### config.mk
export PLATFORM = asap7
export DESIGN_NAME = cmv_spi_init_seq_flat
export DESIGN_NICKNAME = d
export VERILOG_FILES = /design/src/rtl/cmv_seq_pkg.sv /design/src/rtl/cmv_spi_init_seq_if.sv /design/src/rtl/cmv_pc_req_latch.sv /design/src/rtl/cmv_spi_init_seq.sv /design/src/flat_wrapper.sv
export SDC_FILE = /design/constraint.sdc
export NUM_CORES = 1
export LEC_CHECK = 0
export BUFFER_PORTS_ARGS = -buffer_cell BUFx2_ASAP7_75t_R
export CAP_MARGIN = 20
export CORE_UTILIZATION = 40
export CORNER = BC
export CTS_CLUSTER_DIAMETER = 50
export DETAILED_ROUTE_END_ITERATION = 12
export PLACE_DENSITY = 0.69
export RECOVER_POWER = 25
export SKIP_LAST_GASP = 1
export SLEW_MARGIN = 40
export SYNTH_ARGS = -nofsm -noshare
export SYNTH_HDL_FRONTEND = slang
export SYNTH_SLANG_ARGS = --single-unit
### constraint.sdc
# times in ps, capacitances in fF
create_clock -name clk -period 245 [get_ports clk]
set_clock_uncertainty 20 [all_clocks]
set_input_delay 24.5 -clock clk [delete_from_list [all_inputs] [get_ports clk]]
set_output_delay 24.5 -clock clk [all_outputs]
set_load 5 [all_outputs]
### src/rtl/cmv_seq_pkg.sv
// Shared types and constants for the CMV300 SPI init sequencer.
package cmv_seq_pkg;

  localparam int CMV_ADDR_W = 7;
  localparam int CMV_DATA_W = 8;

  localparam logic SPI_MODE_READ  = 1'b0;
  localparam logic SPI_MODE_WRITE = 1'b1;

  typedef enum logic [3:0] {
    IDLE,
    WAIT_RST,
    WR_ISSUE,
    WR_BUSY,
    WR_WAIT,
    RD_ISSUE,
    RD_BUSY,
    RD_WAIT,
    CHECK,
    PC_ISSUE,
    PC_BUSY,
    PC_WAIT,
    ERROR
  } seq_state_t;

  function automatic logic is_issue(seq_state_t s);
    return (s == WR_ISSUE) || (s == RD_ISSUE) || (s == PC_ISSUE);
  endfunction

endpackage

### src/rtl/cmv_spi_init_seq_if.sv
// Command/response bus between the sequencer and the CMV300 SPI engine.
interface cmv_spi_init_seq_if;
  import cmv_seq_pkg::*;

  logic                  spi_start;
  logic                  spi_mode;
  logic [CMV_ADDR_W-1:0] spi_addr;
  logic [CMV_DATA_W-1:0] spi_wdata;
  logic                  spi_ready;
  logic [CMV_DATA_W-1:0] spi_rdata;

  modport master (
    output spi_start, spi_mode, spi_addr, spi_wdata,
    input  spi_ready, spi_rdata
  );

  modport slave (
    input  spi_start, spi_mode, spi_addr, spi_wdata,
    output spi_ready, spi_rdata
  );

endinterface

### src/rtl/cmv_pc_req_latch.sv
// One-deep holding register for a PC register access; new requests are
// dropped while one is pending, and the slot frees when the access is done.
module cmv_pc_req_latch
  import cmv_seq_pkg::*;
(
  input  logic                  clk,
  input  logic                  rst,
  input  logic                  pc_req,
  input  logic                  pc_write,
  input  logic [CMV_ADDR_W-1:0] pc_addr,
  input  logic [CMV_DATA_W-1:0] pc_wdata,
  input  logic                  clear,
  output logic                  pc_pending,
  output logic                  req_write,
  output logic [CMV_ADDR_W-1:0] req_addr,
  output logic [CMV_DATA_W-1:0] req_wdata
);

  always_ff @(posedge clk or posedge rst) begin
    if (rst) begin
      pc_pending <= 1'b0;
      req_write  <= 1'b0;
      req_addr   <= '0;
      req_wdata  <= '0;
    end else if (clear) begin
      pc_pending <= 1'b0;
    end else if (pc_req && !pc_pending) begin
      pc_pending <= 1'b1;
      req_write  <= pc_write;
      req_addr   <= pc_addr;
      req_wdata  <= pc_wdata;
    end
  end

endmodule

### src/rtl/cmv_spi_init_seq.sv
// Walks the sensor register table (write, read back, verify) and shares the
// SPI engine with single PC-issued accesses between sequences.
module cmv_spi_init_seq
  import cmv_seq_pkg::*;
#(
  parameter int NUM_REGS = 16,
  parameter int IDX_W    = $clog2(NUM_REGS),
  parameter int RST_WAIT = 32
) (
  input  logic                  clk,
  input  logic                  rst,
  input  logic                  init_start,
  output logic [IDX_W-1:0]      tbl_idx,
  input  logic [CMV_ADDR_W-1:0] tbl_addr,
  input  logic [CMV_DATA_W-1:0] tbl_data,
  input  logic                  pc_req,
  input  logic                  pc_write,
  input  logic [CMV_ADDR_W-1:0] pc_addr,
  input  logic [CMV_DATA_W-1:0] pc_wdata,
  output logic [CMV_DATA_W-1:0] pc_rdata,
  output logic                  pc_done,
  output logic                  pc_pending,
  cmv_spi_init_seq_if.master    spi,
  output logic                  init_busy,
  output logic                  init_done,
  output logic                  init_err,
  output logic [IDX_W-1:0]      err_idx
);

  localparam int CNT_W = (RST_WAIT > 1) ? $clog2(RST_WAIT) : 1;
  localparam logic [CNT_W-1:0] CNT_LAST = CNT_W'(RST_WAIT - 1);
  localparam logic [IDX_W-1:0] LAST_IDX = IDX_W'(NUM_REGS - 1);

  seq_state_t            state, next_state;
  logic [CNT_W-1:0]      wait_cnt;
  logic [CMV_DATA_W-1:0] rd_q;
  logic                  ret_err;
  logic                  start_seq, idx_inc, set_err, set_done, rd_cap, pc_fin;
  logic                  req_write;
  logic [CMV_ADDR_W-1:0] req_addr;
  logic [CMV_DATA_W-1:0] req_wdata;

  cmv_pc_req_latch u_pc_latch (
    .clk        (clk),
    .rst        (rst),
    .pc_req     (pc_req),
    .pc_write   (pc_write),
    .pc_addr    (pc_addr),
    .pc_wdata   (pc_wdata),
    .clear      (pc_fin),
    .pc_pending (pc_pending),
    .req_write  (req_write),
    .req_addr   (req_addr),
    .req_wdata  (req_wdata)
  );

  // WAIT_RST also holds for spi_ready so a transfer cut off by reset can finish first.
  always_comb begin
    next_state = state;
    start_seq  = 1'b0;
    idx_inc    = 1'b0;
    set_err    = 1'b0;
    set_done   = 1'b0;
    rd_cap     = 1'b0;
    pc_fin     = 1'b0;
    case (state)
      IDLE, ERROR: begin
        if (init_start) begin
          start_seq  = 1'b1;
          next_state = WAIT_RST;
        end else if (pc_pending && spi.spi_ready) begin
          next_state = PC_ISSUE;
        end
      end
      WAIT_RST: if (wait_cnt == CNT_LAST && spi.spi_ready) next_state = WR_ISSUE;
      WR_ISSUE: next_state = WR_BUSY;
      WR_BUSY:  if (!spi.spi_ready) next_state = WR_WAIT;
      WR_WAIT:  if (spi.spi_ready) next_state = RD_ISSUE;
      RD_ISSUE: next_state = RD_BUSY;
      RD_BUSY:  if (!spi.spi_ready) next_state = RD_WAIT;
      RD_WAIT: begin
        if (spi.spi_ready) begin
          rd_cap     = 1'b1;
          next_state = CHECK;
        end
      end
      CHECK: begin
        if (rd_q != tbl_data) begin
          set_err    = 1'b1;
          next_state = ERROR;
        end else if (tbl_idx == LAST_IDX) begin
          set_done   = 1'b1;
          next_state = IDLE;
        end else begin
          idx_inc    = 1'b1;
          next_state = WR_ISSUE;
        end
      end
      PC_ISSUE: next_state = PC_BUSY;
      PC_BUSY:  if (!spi.spi_ready) next_state = PC_WAIT;
      PC_WAIT: begin
        if (spi.spi_ready) begin
          pc_fin     = 1'b1;
          next_state = ret_err ? ERROR : IDLE;
        end
      end
      default: next_state = IDLE;
    endcase
  end

  always_ff @(posedge clk or posedge rst) begin
    if (rst) begin
      state         <= IDLE;
      wait_cnt      <= '0;
      tbl_idx       <= '0;
      rd_q          <= '0;
      ret_err       <= 1'b0;
      spi.spi_start <= 1'b0;
      pc_done       <= 1'b0;
      pc_rdata      <= '0;
      init_done     <= 1'b0;
      init_err      <= 1'b0;
      err_idx       <= '0;
    end else begin
      state         <= next_state;
      spi.spi_start <= is_issue(next_state);
      pc_done       <= pc_fin;
      if (pc_fin && !req_write) pc_rdata <= spi.spi_rdata;
      if ((state == IDLE || state == ERROR) && next_state == PC_ISSUE)
        ret_err <= (state == ERROR);
      if (start_seq) begin
        init_done <= 1'b0;
        init_err  <= 1'b0;
        tbl_idx   <= '0;
        wait_cnt  <= '0;
      end else if (state == WAIT_RST && wait_cnt != CNT_LAST) begin
        wait_cnt <= wait_cnt + CNT_W'(1);
      end
      if (idx_inc) tbl_idx <= tbl_idx + IDX_W'(1);
      if (rd_cap) rd_q <= spi.spi_rdata;
      if (set_err) begin
        init_err <= 1'b1;
        err_idx  <= tbl_idx;
      end
      if (set_done) init_done <= 1'b1;
    end
  end

  // Address/data/mode follow the state so they stay put for the whole transfer.
  always_comb begin
    spi.spi_mode  = SPI_MODE_READ;
    spi.spi_addr  = '0;
    spi.spi_wdata = '0;
    case (state)
      WR_ISSUE, WR_BUSY, WR_WAIT: begin
        spi.spi_mode  = SPI_MODE_WRITE;
        spi.spi_addr  = tbl_addr;
        spi.spi_wdata = tbl_data;
      end
      RD_ISSUE, RD_BUSY, RD_WAIT: spi.spi_addr = tbl_addr;
      PC_ISSUE, PC_BUSY, PC_WAIT: begin
        spi.spi_mode  = req_write;
        spi.spi_addr  = req_addr;
        spi.spi_wdata = req_wdata;
      end
      default: ;
    endcase
  end

  assign init_busy = (state == WAIT_RST) || (state == WR_ISSUE) || (state == WR_BUSY) ||
                     (state == WR_WAIT)  || (state == RD_ISSUE) || (state == RD_BUSY) ||
                     (state == RD_WAIT)  || (state == CHECK);

endmodule

### src/flat_wrapper.sv
// flat-port wrapper written by rule: the top's interface ports become plain ports
module cmv_spi_init_seq_flat import cmv_seq_pkg::*;
#(
  parameter int NUM_REGS = 16,
  parameter int IDX_W    = $clog2(NUM_REGS),
  parameter int RST_WAIT = 32
)
  (clk, rst, init_start, tbl_idx, tbl_addr, tbl_data, pc_req, pc_write, pc_addr, pc_wdata, pc_rdata, pc_done, pc_pending, init_busy, init_done, init_err, err_idx, spi_spi_start, spi_spi_mode, spi_spi_addr, spi_spi_wdata, spi_spi_ready, spi_spi_rdata);
  cmv_spi_init_seq_if spi_i ();
  input  logic clk;
  input  logic rst;
  input  logic init_start;
  output logic [IDX_W-1:0] tbl_idx;
  input  logic [CMV_ADDR_W-1:0] tbl_addr;
  input  logic [CMV_DATA_W-1:0] tbl_data;
  input  logic pc_req;
  input  logic pc_write;
  input  logic [CMV_ADDR_W-1:0] pc_addr;
  input  logic [CMV_DATA_W-1:0] pc_wdata;
  output logic [CMV_DATA_W-1:0] pc_rdata;
  output logic pc_done;
  output logic pc_pending;
  output logic init_busy;
  output logic init_done;
  output logic init_err;
  output logic [IDX_W-1:0] err_idx;
  output wire logic [$bits(spi_i.spi_start)-1:0] spi_spi_start;
  output wire logic [$bits(spi_i.spi_mode)-1:0] spi_spi_mode;
  output wire logic [$bits(spi_i.spi_addr)-1:0] spi_spi_addr;
  output wire logic [$bits(spi_i.spi_wdata)-1:0] spi_spi_wdata;
  input wire logic [$bits(spi_i.spi_ready)-1:0] spi_spi_ready;
  input wire logic [$bits(spi_i.spi_rdata)-1:0] spi_spi_rdata;
  assign spi_spi_start = spi_i.spi_start;
  assign spi_spi_mode = spi_i.spi_mode;
  assign spi_spi_addr = spi_i.spi_addr;
  assign spi_spi_wdata = spi_i.spi_wdata;
  assign spi_i.spi_ready = spi_spi_ready;
  assign spi_i.spi_rdata = spi_spi_rdata;
  cmv_spi_init_seq #(.NUM_REGS(NUM_REGS), .IDX_W(IDX_W), .RST_WAIT(RST_WAIT)) u_core (.clk(clk), .rst(rst), .init_start(init_start), .tbl_idx(tbl_idx), .tbl_addr(tbl_addr), .tbl_data(tbl_data), .pc_req(pc_req), .pc_write(pc_write), .pc_addr(pc_addr), .pc_wdata(pc_wdata), .pc_rdata(pc_rdata), .pc_done(pc_done), .pc_pending(pc_pending), .spi(spi_i), .init_busy(init_busy), .init_done(init_done), .init_err(init_err), .err_idx(err_idx));
endmodule
=== After elaboration in Yosys (flattened, before gate mapping) ===
Cells that the tools add are included.

* Reduce and logical (&&, ||, !) cells: 29
* Eq/ne operators: 19
* Multiplexer cells: 38
* Bitwise logic cells: 1
* Add/sub/neg operators: 2

{| class="wikitable"
|+ Operator list
! operator !! number
|-
| 4-bit 2-to-1 mux || 13
|-
| 4-bit case mux with 12 select lines || 1
|-
| 4-bit equality test (second input constant) || 7
|-
| 4-bit by 3-bit equality test with 1-bit output (second input constant) || 5
|-
| 1-bit 2-to-1 mux || 18
|-
| 8-bit case mux with 2 select lines || 1
|-
| 7-bit case mux with 2 select lines || 1
|-
| 4-bit by 2-bit equality test with 1-bit output (second input constant) || 3
|-
| 1-bit logical OR || 10
|-
| 5-bit 2-to-1 mux || 2
|-
| 2-bit nonzero test || 5
|-
| 8-bit inequality test || 1
|-
| 1-bit logical AND || 6
|-
| 3-bit OR reduction || 2
|-
| 6-bit OR reduction || 1
|-
| 5-bit by 1-bit adder with 5-bit output (second input constant) || 1
|-
| 5-bit equality test (second input constant) || 1
|-
| 5-bit inequality test (second input constant) || 1
|-
| 4-bit by 1-bit adder with 4-bit output (second input constant) || 1
|-
| 4-bit by 1-bit equality test with 1-bit output (second input constant) || 1
|-
| 4-bit zero test || 1
|-
| 1-bit zero test || 2
|-
| 2-bit 2-to-1 mux || 1
|-
| 1-bit case mux with 2 select lines || 1
|-
| other kinds (3) || 3
|}

* Flip-flop bits (word level): 55
* Input bits: 44
* Word-level logic and storage cells: 104
* Output and inout port bits: 38

=== Longest topological paths before layout ===
Gate-level depths: netlist of the first run.

* Depth after elaboration: 8
* Depth in mapped cells: 8
* Depth with buffers taken out: 6

=== Modules after synthesis ===
Synthesis of the first run repeated with hierarchy kept, for this count alone.

* Cell total of the unflattened synthesis: 336
* Area, all modules: 46.758 um^2

{| class="wikitable"
|+ Modules (own cells, without submodules)
! module !! sequential area each (um^2) !! area each (um^2) !! cells an instance !! instances
|-
| cmv_spi_init_seq || 14.405 || 34.015 || 241 || 1
|-
| cmv_pc_req_latch || 6.444 || 12.743 || 95 || 1
|}

=== Least setup slack after synthesis of the first run ===
OpenSTA, ideal clock, no wires.

* Path type: flip-flop to flip-flop
* From: register u_core.state[2]
* To: register, netlist name u_core.spi.spi_start
* Data arrival time: 185.7 ps
* Library setup time: 14.6 ps
* Cell stages (with the launch flop): 7
* Required time: 210.4 ps
* Setup slack: 24.7 ps
* Clock period less this slack: 220.3 ps
* Path buffers: 0
* Cells stage by stage: DFFASRHQNx1 AND2x2 OA211x2 NAND3x1 AND4x1 OA211x2 AO21x2

* Longest elaborated chain between the ends: 6
* Elaborated cells on any way between the ends: 29
* Classes of those cells: eq/ne: 15; mux: 10; reduce/logical: 4

{| class="wikitable"
|+ RTL lines
! element !! RTL line !! source
|-
| from (decl) || cmv_spi_init_seq.sv:34 || <nowiki>seq_state_t state, next_state;</nowiki>
|-
| from (signal assigned) || cmv_spi_init_seq.sv:125 || <nowiki>state <= next_state;</nowiki>
|-
| 4-bit equality test, or another cell as far along || cmv_spi_init_seq.sv:66 || <nowiki>case (state)</nowiki>
|-
| 2-bit OR reduction or 4-bit 2-to-1 mux (tied branches) || cmv_spi_init_seq.sv:66, cmv_spi_init_seq.sv:68 ||
|-
| 4-bit case mux with 12 select lines * || cmv_spi_init_seq.sv:66 ||
|-
| 4-bit by 2-bit equality test with 1-bit output or 4-bit by 3-bit equality test with 1-bit output (tied branches) || cmv_seq_pkg.sv:27 || <nowiki>return (s == WR_ISSUE) || (s == RD_ISSUE) || (s == PC_ISSUE);</nowiki>
|-
| 1-bit logical OR || cmv_seq_pkg.sv:27 ||
|-
| 1-bit logical OR * || cmv_seq_pkg.sv:27 ||
|}

Mark *: on every way between the ends. The rest lies on a longest branch, timed or not.
A chain may end at the register's enable or synchronous reset.

=== Worst setup path after layout of the first run ===
* From: register u_core.state[1]
* To: output port spi_spi_wdata[1]

* Longest elaborated chain between the ends: 3
* Elaborated cells on any way between the ends: 9
* Classes of those cells: eq/ne: 6; mux: 1; reduce/logical: 2

{| class="wikitable"
|+ RTL lines
! element !! RTL line !! source
|-
| 4-bit equality test, or another cell as far along || cmv_spi_init_seq.sv:154 || <nowiki>case (state)</nowiki>
|-
| 3-bit OR reduction || cmv_spi_init_seq.sv:154 ||
|-
| 8-bit case mux with 2 select lines * || cmv_spi_init_seq.sv:154 ||
|-
| to (decl) || flat_wrapper.sv:30 || <nowiki>output wire logic [$bits(spi_i.spi_wdata)-1:0] spi_spi_wdata;</nowiki>
|}

Marks and branches as above.

==> results of run 1 <==
## where the power goes
group	internal, µW	switching [µW]
registers	523	131
clock network	55.7	111
logic	630	600
## flip-flops by register name (all words and copies together), names as in the netlist
name and flops:
u_core.wait_cnt 5, u_core.u_pc_latch.req_wdata 8, u_core.u_pc_latch.pc_pending 1, u_core.state 4, u_core.rd_q 8, u_core.u_pc_latch.req_addr 7
u_core.err_idx 4, u_core.u_pc_latch.req_write 1, u_core.pc_done 1, u_core.pc_rdata 8, u_core.tbl_idx 4, u_core.init_err 1
u_core.init_done 1, u_core.ret_err 1, u_core.spi.spi_start 1
## area by class of cell
| type | count | area [µm²] |
|---|---|---|
| fillers | 552 | 43.77 |
| multi-input cells | 196 | 20.97 |
| flip-flops and latches | 55 | 20.85 |
| repair buffers | 189 | 14.41 |
| tie cells | 55 | 2.406 |
| well taps | 76 | 2.216 |
| inverters | 48 | 2.158 |
| clock buffers | 7 | 0.6124 |
| clock inverters | 1 | 0.1021 |
## cell usage after synthesis, types with 2 or more instances
master	count	share of area [%]
OAI21x1	6	1.6
NAND2x1	36	7.1
AND4x1	5	1.1
AND2x2	5	0.98
AOI21x1	6	1.6
BUFx2	9	1.5
NAND3x1	2	0.72
NOR2x1	12	2.4
AO21x1	19	3.7
XNOR2x2	3	1.1
OR3x1	12	2.4
OA211x2	2	0.52
BUFx3	6	1.2
OR4x1	5	1.1
OA21x2	42	9.6
INVx1	47	4.6
XOR2x1	8	3.1
OR2x2	4	0.79
DFFASRHQNx1	55	47
AND3x1	6	1.2
AO22x1	15	4.4
## worst min-delay path, cell delays in order
cell and delay, ps:
BUFx2 10, BUFx2 12, BUFx2 12, OA21x2 15, BUFx2 12
## routing by layer
metal	share of wire, %	GRT usage [%]	vias to the layer above
M7	0	0	-
M6	0	0	0
M5	3.0	2.098	0
M4	11	3.271	40
M3	49	15.59	248
M2	36	17.04	2028
M1	-	-	1445
## logic make-up (layout without fill, tap and decap cells)
group | after synthesis | in the layout
compound gates | 95 | 95
simple gates | 89 | 90
xor+xnor | 11 | 11
buf+inv | 63 | 245
flops | 55 | 55
other cells | 1 | 55
## stage by stage
stage	std cells	total power, µW
finish	627	2050
global route	627	2120
CTS	623	2005
detailed placement	522	1712
global placement	522	1705
floorplan	368	1500
## worst max path at each step
stage	from	endpoint	slack [ps]	cells past startpoint
after floorplan	u_core.state[2]	u_core.spi.spi_start	25	6
after CTS	u_core.state[1]	spi_spi_wdata[3]	-6	5
final	u_core.state[1]	spi_spi_wdata[1]	-4	5
after global routing	u_core.state[1]	spi_spi_wdata[1]	-10	5
after detailed placement	u_core.state[1]	u_core.wait_cnt[3]	0.9	6
after global placement	u_core.state[1]	u_core.wait_cnt[3]	4	6
## what timing repair did
action | in CTS | in global routing
hold buffers | 87 | 0
hold endpoints to repair | 94 | 0
pin swaps | 3 | 2
setup endpoints to repair | 19 | 31
cloned | 0 | 3
setup buffers | 6 | 1
resized for setup | 4 | 19
==> metrics.md, run 1 <==
| Metric | Value |
|---|---|
| Status | `finished with violations` |
| Failing checks | `setup timing` |
| Post-Syn Area | `44.47 µm²` |
| Max clock buf depth | `2` |
| Final Util | `between 50% and 60%` |
| Max transition margin | `a little over two fifths` |
| DP Area | `approximately 55 µm²` |
| Hold endpoint | `u_core.u_pc_latch.req_wdata[1]` |
| Worst Path Required | `201 ps` |
| IO Port Bufs | `roughly 80` |
| Die Span Y | `~13 µm` |
| Ys flop type | `DFFASRHQNx1` |
| Slew @ Worst Pin | `184.2 ps` |
| Hold path depth | `5` |
| Largest net degree at the start of global routing | `between 50 and 60` |
| Final WL | `between 1000 and 1500 µm` |
| Crit path buffers/inverters | `2` |
| H-tree levels | `2` |
| Commonest non-fill, non-tap cell in the layout | `BUFx2` |
| Max Slew Vio Count | `0` |
| Die W | `about 13 µm` |
| Pwr Density | `roughly 32000 mW/mm²` |
| DRC Markers | `0` |
| Share of flip-flops with an asynchronous set or reset | `100.0%` |
| Crit path max fanout | `8` |
| Post-synthesis xor/xnor area fraction | `under 10%` |
| Via Count | `between 3k and 4k` |
| TNS Setup | `-34.65 ps` |
| Max-Cap Viols | `0` |
| Die area | `~160 µm²` |
| Hold Crit Start | `pc_wdata[1]` |
| CP peak stage delay | `approximately 60 ps` |
| Std-Cell Rows | `38` |
| DP Worst Slack | `around 0.86 ps` |
| Syn. warnings | `1` |
| Seq/Total Area, Yosys | `between 40% and 50%` |
| Fin. Hold Viols | `0` |
| Adder-cell share of the synthesized area | `0%` |
| DR WL M4 | `about 120 µm` |
| WHS | `about 5.3 ps` |
| Clock root buffer | `BUFx2` |
| Setup ws final | `-4.030 ps` |
| Post-synthesis compound-gate area fraction | `roughly 23%` |
| Synth Register Bits | `55` |
| Combinational family with the most area after synthesis | `compound AO/OA/AOI/OAI gates` |
| Routability cong. | `~0.55` |
| Worst skew pair latency | `45 ps` |
| Number of setup violations in the final report | `15` |
| R2r endpoint | `u_core.u_pc_latch.req_addr[6]` |
| Crit Path Category | `reg -> out` |
| Most frequent cells in the layout | `BUFx2 (168), DFFASRHQNx1 (55), TIEHIx1 (55), INVx1 (45), OA21x2 (42)` |
| CP Capture Type | `primary output` |
| Vias in the first global route | `3656` |
| Wire per inst | `between 1.5 and 2 µm` |
| Post-DP HPWL | `approximately 690 µm` |
| Pleak | `between 0.03 and 0.04 µW` |
| Post-route cell area | `63.71 µm²` |
| Simple-Gate Fraction of Synth Area | `a little under a fifth` |
| TritonCTS Sinks | `55` |
| Avg Cell Area, Syn | `approximately 0.14 µm²` |
| M2 wire length | `~370 µm` |
| RSZ-0062 raised after global routing | `yes` |
| Final nets | `~600` |
| Vias per cell | `between 5 and 6` |
| Layout area overhead | `43.28%` |
| Crit share post-route | `101.6%` |
| R2r worst-path depth | `8` |
| CP cell instances | `NAND2x1, BUFx3, AND3x4, AO22x1, BUFx2` |
| Yosys cell types | `30` |
| Number of DRC markers in iteration 0 | `between 70 and 80` |
| Antenna Cells | `0` |
| CTS tree | `done` |
| Gate Count Post-Synth | `approximately 310` |
| F_max | `between 4000 and 5000 MHz` |
| Clock-pin slew on the worst setup and hold paths | `~38 ps` |
| Max VDD drop | `9192 µV` |
| Min-Delay Path Class | `in -> reg` |
| First drt pass iteration count | `3` |
| R2r setup slk | `3 ps` |
| First-pass GRT wire length | `1655 µm` |
| M3 wire len | `498 µm` |
| Worst EP arrival | `205 ps` |
| Global Route Usage Sum | `slightly below 8%` |
| GRT Residual Overflow | `0` |
| Worst reg2reg path startpoint | `u_core.state[1]` |
| Ports | `82` |
| Core footprint | `~110 µm²` |
| Layout cell share with drive strength beyond 1 | `48.46%` |
| CP startpoint kind | `register` |
| CP delay by family, top | `flip-flops` |
| Starting Density | `41.37%` |
| Min Tclk post-route | `about 250 ps` |
| Slowest library cell on the worst path | `DFFASRHQNx1` |
| Post-DRT Antenna Nets | `0` |
| Cts bufs inserted | `5` |
Note: power is estimated with default switching activity, not from simulation.
==> run 2: changes to the inputs <==
--- a/config.mk
+++ b/config.mk
@@ -7,11 +7,13 @@
 export LEC_CHECK = 0
 export BUFFER_PORTS_ARGS = -buffer_cell BUFx2_ASAP7_75t_R
 export CAP_MARGIN = 20
+export CELL_PAD_IN_SITES_DETAIL_PLACEMENT = 0
+export CELL_PAD_IN_SITES_GLOBAL_PLACEMENT = 1
 export CORE_UTILIZATION = 40
 export CORNER = BC
 export CTS_CLUSTER_DIAMETER = 50
 export DETAILED_ROUTE_END_ITERATION = 12
-export PLACE_DENSITY = 0.69
+export PLACE_DENSITY = 0.82
 export RECOVER_POWER = 25
 export SKIP_LAST_GASP = 1
 export SLEW_MARGIN = 40
==> run 2 against run 1 <==
  * The flow still finishes with violations (setup timing)
  * Non-clock buffer count rose by 2
  * Clock-buffer cell count decreased by 1
  * Die area did not move
  * Critical path depth grew 1
  * Critical endpoint is now spi_spi_wdata[4]
==> metrics.md, run 2 (synthesis gave the netlist of run 1 again) <==
| Metric | Value |
|---|---|
| Status | `finished with violations` |
| Failing checks | `setup timing` |
| Sequential share of power | `31.1% (-0.8 points)` |
| DRC Markers | `0 (unchanged)` |
| Number of setup violations in the final report | `1 (-14)` |
| CP cell instances | `BUFx6f, NAND2x2, NOR2x1, OA21x2, AO22x1, BUFx3` |
| Setup crit end | `spi_spi_wdata[4]` |
| Final WL | `1069 µm (+5.3%)` |
| Max-Cap Viols | `0 (unchanged)` |
| Max clock buf depth | `2 (unchanged)` |
| Cts bufs inserted | `5 (unchanged)` |
| Slew @ Worst Pin | `185.3 ps (+1.098 ps)` |
| Placed cell count | `524 (+0.38%)` |
| Antenna Cells | `0 (unchanged)` |
| Via Count | `3812 (+1.4%)` |
| Clock power frac | `7.6% (-0.5 points)` |
| R2r worst-path depth | `9 (+1)` |
| Clock root buffer | `BUFx2` |
| Pleak | `0.03496 µW (+4.3%)` |
| Commonest non-fill, non-tap cell in the layout | `BUFx2` |
| Routability cong. | `0.5636 (+1.7%)` |
| Most frequent cells in the layout | `BUFx2 (164), DFFASRHQNx1 (55), TIEHIx1 (55), INVx1 (45), OA21x2 (43)` |
| H-tree levels | `2 (unchanged)` |
| R2r setup slk | `2 ps (about the same)` |
| CTS tree | `done` |
| Pint | `1240 µW (+2.6%)` |
| Biggest regs | `u_core.pc_rdata (8), u_core.rd_q (8), u_core.u_pc_latch.req_wdata (8)` |
| Number of DRC markers in iteration 0 | `44 (-38%)` |
| Crit share post-route | `100.2% (-1.5 points)` |
| R2r endpoint | `u_core.u_pc_latch.req_wdata[5]` |
| CP peak stage delay | `48 ps (-12 ps)` |
| Crit path max fanout | `5 (-3)` |
| Wire per inst | `1.702 µm (+5.2%)` |
| Worst skew pair latency | `44 ps (about the same)` |
| First-pass GRT wire length | `1684 µm (+1.8%)` |
| CP delay by family, top | `flip-flops` |
| Worst EP arrival | `201 ps (-4 ps)` |
| Origin of the worst setup path | `u_core.state[1]` |
| Max Slew Vio Count | `0 (unchanged)` |
| Setup ws final | `-0.4776 ps (+3.553 ps)` |
| Core footprint | `107.5 µm² (unchanged)` |
| Std-Cell Rows | `38 (unchanged)` |
| Global Route Usage Sum | `7.975% (+0.22 points)` |
| Die W | `12.54 µm (unchanged)` |
| Worst Path Required | `201 ps (about the same)` |
| Fin. Hold Viols | `0 (unchanged)` |
| DP Area | `55.05 µm² (+0.21%)` |
| Clock-pin slew on the worst setup and hold paths | `37 ps (-2 ps)` |
| Post-route cell area | `64.68 µm² (+1.5%)` |
| F_max | `4074 MHz (+1.4%)` |
| Layout area overhead | `45.44%` |
| First drt pass iteration count | `4 (+1)` |
| Psw | `865.4 µW (+2.8%)` |
| Crit Path Category | `reg -> out` |
| Comb pwr share | `61.3% (+1.3 points)` |
| Min Tclk post-route | `245.5 ps (-3.553 ps)` |
| Die Span Y | `12.54 µm (unchanged)` |
| Vias per cell | `6.070 (+1.2%)` |
| Worst path depth | `6 (+1)` |
| CP startpoint kind | `register` |
| Layout cell share with drive strength beyond 1 | `51.09% (+2.6 points)` |
| Worst reg2reg path startpoint | `u_core.state[1]` |
| Post-DRT Antenna Nets | `0 (unchanged)` |
| GRT Residual Overflow | `0 (unchanged)` |
| DP Worst Slack | `8.510 ps (+7.645 ps)` |
| TritonCTS Sinks | `55 (unchanged)` |
| Switching Share | `41.11% (+0.055 points)` |
| Min-Delay Path Class | `in -> reg` |
| RSZ-0062 raised after global routing | `yes` |
| Vias in the first global route | `3564 (-2.5%)` |
| Crit path buffers/inverters | `2 (unchanged)` |
| Ports | `82 (unchanged)` |
| CP Capture Type | `primary output` |
| Largest net degree at the start of global routing | `56 (unchanged)` |
| Pwr Density | `32550 mW/mm² (+1.2%)` |
| Final nets | `596 (+0.34%)` |
| Final Util | `60.17% (+0.90 points)` |
| Non-filler instance count after layout | `628 (+0.16%)` |
| Design Power | `2105 µW (+2.7%)` |
| Max transition margin | `42.09% (-0.34 points)` |
| Die area | `157.3 µm² (unchanged)` |
| Post-DP HPWL | `686.2 µm (+0.16%)` |
| Max VDD drop | `9468 µV (+3.0%)` |
| Starting Density | `41.37% (unchanged)` |
| Slowest library cell on the worst path | `DFFASRHQNx1` |
| IO Port Bufs | `81 (unchanged)` |
## run 2: how the worst min path moves through the flow
stage	from	end	slack [ps]	cells past startpoint
floorplan	pc_req	u_core.u_pc_latch.pc_pending	7	2
global placement	u_core.init_err	u_core.init_err	18	1
detailed placement	u_core.init_err	u_core.init_err	18	1
CTS	spi_spi_ready	u_core.state[2]	3	4
global route	spi_spi_ready	u_core.state[2]	2	4
finish	pc_req	u_core.u_pc_latch.pc_pending	5	6
## run 2: worst reg2reg max path, stage by stage (launching register included)
cell and delay, ps:
DFFASRHQNx1 48, BUFx6f 17, BUFx4f 18, NOR2x2 11, AND4x1 17, OR3x2 34, BUFx4f 26, NAND2x1 11
OA21x2 16, BUFx2 12
## run 2: what timing repair did
item / in CTS / in global routing
resized for setup: 16 / 44
hold buffers: 87 / 0
setup buffers: 5 / 3
setup endpoints to repair: 16 / 30
cloned: 1 / 2
hold endpoints to repair: 93 / 0
pin swaps: 1 / 14
## run 2: final cells by class
cell class / count / area [µm²]
Clock inverter: 1 / 0.1021
Timing Repair Buffer: 191 / 15.15
Clock buffer: 6 / 0.5395
Multi-Input combinational cell: 196 / 21.24
Tie cell: 55 / 2.406
Tap cell: 76 / 2.216
Fill cell: 543 / 42.81
Sequential cell: 55 / 20.85
Inverter: 48 / 2.172
## run 2: per-stage QoR
step                      TNS (ps)  hold slack (ps)
after detailed placement         0            18.41
after global placement           0            18.16
after CTS                   -1.176            3.163
after global routing        -92.29            1.877
after floorplan                  0            7.145
final                      -0.4776            4.679
## run 2: per-layer routing
layer,wire (µm),vias to the layer above,GRT usage [%]
M7,0,-,0
M6,0,0,0
M5,26,0,1.867
M4,112,38,3.346
M3,537,238,15.87
M2,392,2085,17.99
M1,-,1451,-
## run 2: power by group through the flow
stage / Sequential [µW] / Clock, µW / Combinational, µW
3_5_place_dp: 667 / 0 / 1050
3_3_place_gp: 665 / 0 / 1040
6_report: 654 / 161 / 1290
2_1_floorplan: 637 / 0 / 862
5_1_grt: 664 / 173 / 1330
4_1_cts: 645 / 163 / 1200
==> run 3: changes to the inputs <==
==> constraint.sdc (replaced) <==
# times in ps, capacitances in fF
create_clock -name clk -period 265 [get_ports clk]
set_clock_uncertainty 20 [all_clocks]
set_input_delay 26.5 -clock clk [delete_from_list [all_inputs] [get_ports clk]]
set_output_delay 26.5 -clock clk [all_outputs]
set_load 5 [all_outputs]
==> run 3 against run 2 <==
  * The flow now finishes without violations
  * First-iteration DRC count is 120% higher
  * Core utilization is 2.3 points lower
  * Setup slack better by 9.9 ps
  * Die area stayed put
  * Sequential power is 8.7% lower
  * Worst hold slack worse by 2.1 ps
  * Via count is 2.3% lower
  * Global-route usage is 0.20 points lower
  * Sequential share of layout area is 1.3 points higher
  * Critical path depth stayed put
  * Sequential cell count stayed put
  * Critical path type unchanged
  * Critical endpoint is now spi_spi_wdata[0]
  * Largest power group unchanged
  * Highest routed layer unchanged
==> metrics.md, run 3 (synthesis gave the netlist of run 1 again) <==
| Metric | Value |
|---|---|
| Routability cong. | `0.5734 (+1.7%)` |
| Vias in the first global route | `3654 (+2.5%)` |
| First drt pass iteration count | `4 (unchanged)` |
| CTS tree | `done` |
| Global Route Usage Sum | `7.774% (-0.20 points)` |
| Most frequent cells in the layout | `BUFx2 (174), DFFASRHQNx1 (55), TIEHIx1 (55), INVx1 (45), OA21x2 (42)` |
| Worst skew pair latency | `45 ps (about the same)` |
| F_max | `between 3000 and 4000 MHz` |
| Pint | `1079 µW (-13%)` |
| Final WL | `974 µm (-8.9%)` |
| Ports | `82 (unchanged)` |
| Max transition margin | `44.32% (+2.2 points)` |
| Crit Path Category | `reg -> out` |
| Core footprint | `107.5 µm² (unchanged)` |
| Max-Cap Viols | `0 (unchanged)` |
| Reg area | `20.85 µm² (unchanged)` |
| Sequential share of power | `32.4% (+1.3 points)` |
| Min-Delay Path Class | `in -> reg` |
| Layout area overhead | `39.93%` |
| Placed cell count | `520 (-0.76%)` |
| Cts bufs inserted | `5 (unchanged)` |
| Number of DRC markers in iteration 0 | `96 (+120%)` |
| CP startpoint kind | `register` |
| Psw | `762.0 µW (-12%)` |
| M2 wire length | `357 µm (-8.9%)` |
| Crit share post-route | `96.45%` |
| DR WL M4 | `115 µm (+2.7%)` |
| Post-DRT Antenna Nets | `0 (unchanged)` |
| Clock power frac | `8.3% (+0.7 points)` |
| Biggest regs | `u_core.pc_rdata (8), u_core.rd_q (8), u_core.u_pc_latch.req_wdata (8)` |
| Largest net degree at the start of global routing | `56 (unchanged)` |
| Pleak | `0.03155 µW (-9.8%)` |
| Multi-input gate area | `20.46 µm² (-3.7%)` |
| Worst Path Required | `219 ps (+18 ps)` |
| Comb pwr share | `59.2% (-2.1 points)` |
| Layout cell share with drive strength beyond 1 | `46.68% (-4.4 points)` |
| Status | `completed` |
| Max Slew Vio Count | `0 (unchanged)` |
| Fillers | `628 (+16%)` |
| Clock-pin slew on the worst setup and hold paths | `36 ps (about the same)` |
| Switching Share | `41.38% (+0.27 points)` |
| Die W | `12.54 µm (unchanged)` |
| Max VDD drop | `7803 µV (-18%)` |
| Std-Cell Rows | `38 (unchanged)` |
| Post-DP HPWL | `690.8 µm (+0.67%)` |
| TNS Setup | `0 ps (+0.4776 ps)` |
| Final nets | `585 (-1.8%)` |
| Worst EP arrival | `209 ps (+8 ps)` |
| Slew @ Worst Pin | `178.2 ps (-7.134 ps)` |
| H-tree levels | `2 (unchanged)` |
| IO Port Bufs | `81 (unchanged)` |
| RSZ-0062 raised after global routing | `no` |
| First-pass GRT wire length | `1654 µm (-1.8%)` |
| Vias per cell | `6.026 (-0.73%)` |
| Number of setup violations in the final report | `0 (-1)` |
| M3 wire len | `469 µm (-13%)` |
| Starting Density | `41.37% (unchanged)` |
| Non-filler instance count after layout | `618 (-1.6%)` |
| TritonCTS Sinks | `55 (unchanged)` |
| Min Tclk post-route | `~260 ps` |
| Fin. Hold Viols | `0 (unchanged)` |
| Die Span Y | `12.54 µm (unchanged)` |
| Commonest non-fill, non-tap cell in the layout | `BUFx2` |
| Max clock buf depth | `2 (unchanged)` |
| Pwr Density | `29590 mW/mm² (-9.1%)` |
| GRT Residual Overflow | `0 (unchanged)` |
| Wire per inst | `1.576 µm (-7.4%)` |
| CP Capture Type | `primary output` |
| Crit path max fanout | `9 (+4)` |
| Clock root buffer | `BUFx2` |
| DRC Markers | `0 (unchanged)` |
| Via Count | `3724 (-2.3%)` |
| Die area | `157.3 µm² (unchanged)` |
| Antenna Cells | `0 (unchanged)` |
==> run 3: cell types whose count changed in the layout (fill, tap and decap cells not counted), sizes merged <==
cell / change
BUF: -9
OA21: -1
==> run 3: layout make-up <==
cell class	count	area share [%]
clock inverter	1	0.1640
sequential	55	33.51
timing repair buffer	181	21.60
tap	76	3.561
tie	55	3.866
clock buffer	7	0.9841
inverter	48	3.444
multi-input combinational	195	32.87
==> run 3: worst paths after layout <==
check	start	endpoint	slack (ps)	depth (start not counted)
min in group asynchronous	rst	u_core.pc_done	23	4
max in group asynchronous	rst	u_core.spi.spi_start	167	4
setup / recovery	u_core.state[1]	spi_spi_wdata[0]	9	6
hold reg to reg	u_core.init_err	u_core.init_err	19	1
setup reg to reg	u_core.state[0]	u_core.u_pc_latch.req_addr[2]	19	8
hold / removal	init_start	u_core.wait_cnt[4]	3	4
==> run 3: per-layer routing <==
metal  vias to the layer above  part of all wire (%)  track usage (%)
M1                        1425                     -                -
M2                        2009                    37            17.09
M3                         250                    48            15.43
M4                          40                    12            3.470
M5                           0                   3.3            2.123
M6                           0                     0                0
M7                           -                     0                0
==> run 3: timing repair <==
item / in CTS / in global routing
setup buffers: 4 / 0
gates resized for setup: 2 / 3
hold endpoints to repair: 76 / 0
setup endpoints to repair: 16 / 16
hold buffers: 86 / 0
==> run 3: stage by stage <==
stage / power, µW / area, µm² / util [%] / setup WS (ps) / hold slack (ps)
after floorplan: 1387 / 46.83 / - / 44.69 / 9.145
after global placement: 1575 / 54.70 / 50.90 / 31.39 / 18.14
after detailed placement: 1580 / 54.70 / 50.90 / 29.92 / 18.76
after CTS: 1835 / 62.07 / 57.75 / 1.315 / 2.343
after global routing: 1907 / 62.23 / 57.89 / 1.186 / 0.7431
final: 1841 / 62.23 / 57.89 / 9.417 / 2.575
==> run 3: critical path, stage by stage, from the launching register on <==
cell	delay, ps
DFFASRHQNx1	48
BUFx3	22
NAND2x2	14
NOR2x1	9
OA21x2	25
AO22x1	23
BUFx2	20
==> run 3: power by group through the flow <==
stage	Combinational, µW	Clock (µW)	Sequential, µW
3_3_place_gp	960	0	614
3_5_place_dp	964	0	616
5_1_grt	1140	164	607
6_report	1090	153	597
2_1_floorplan	797	0	589
4_1_cts	1080	156	596
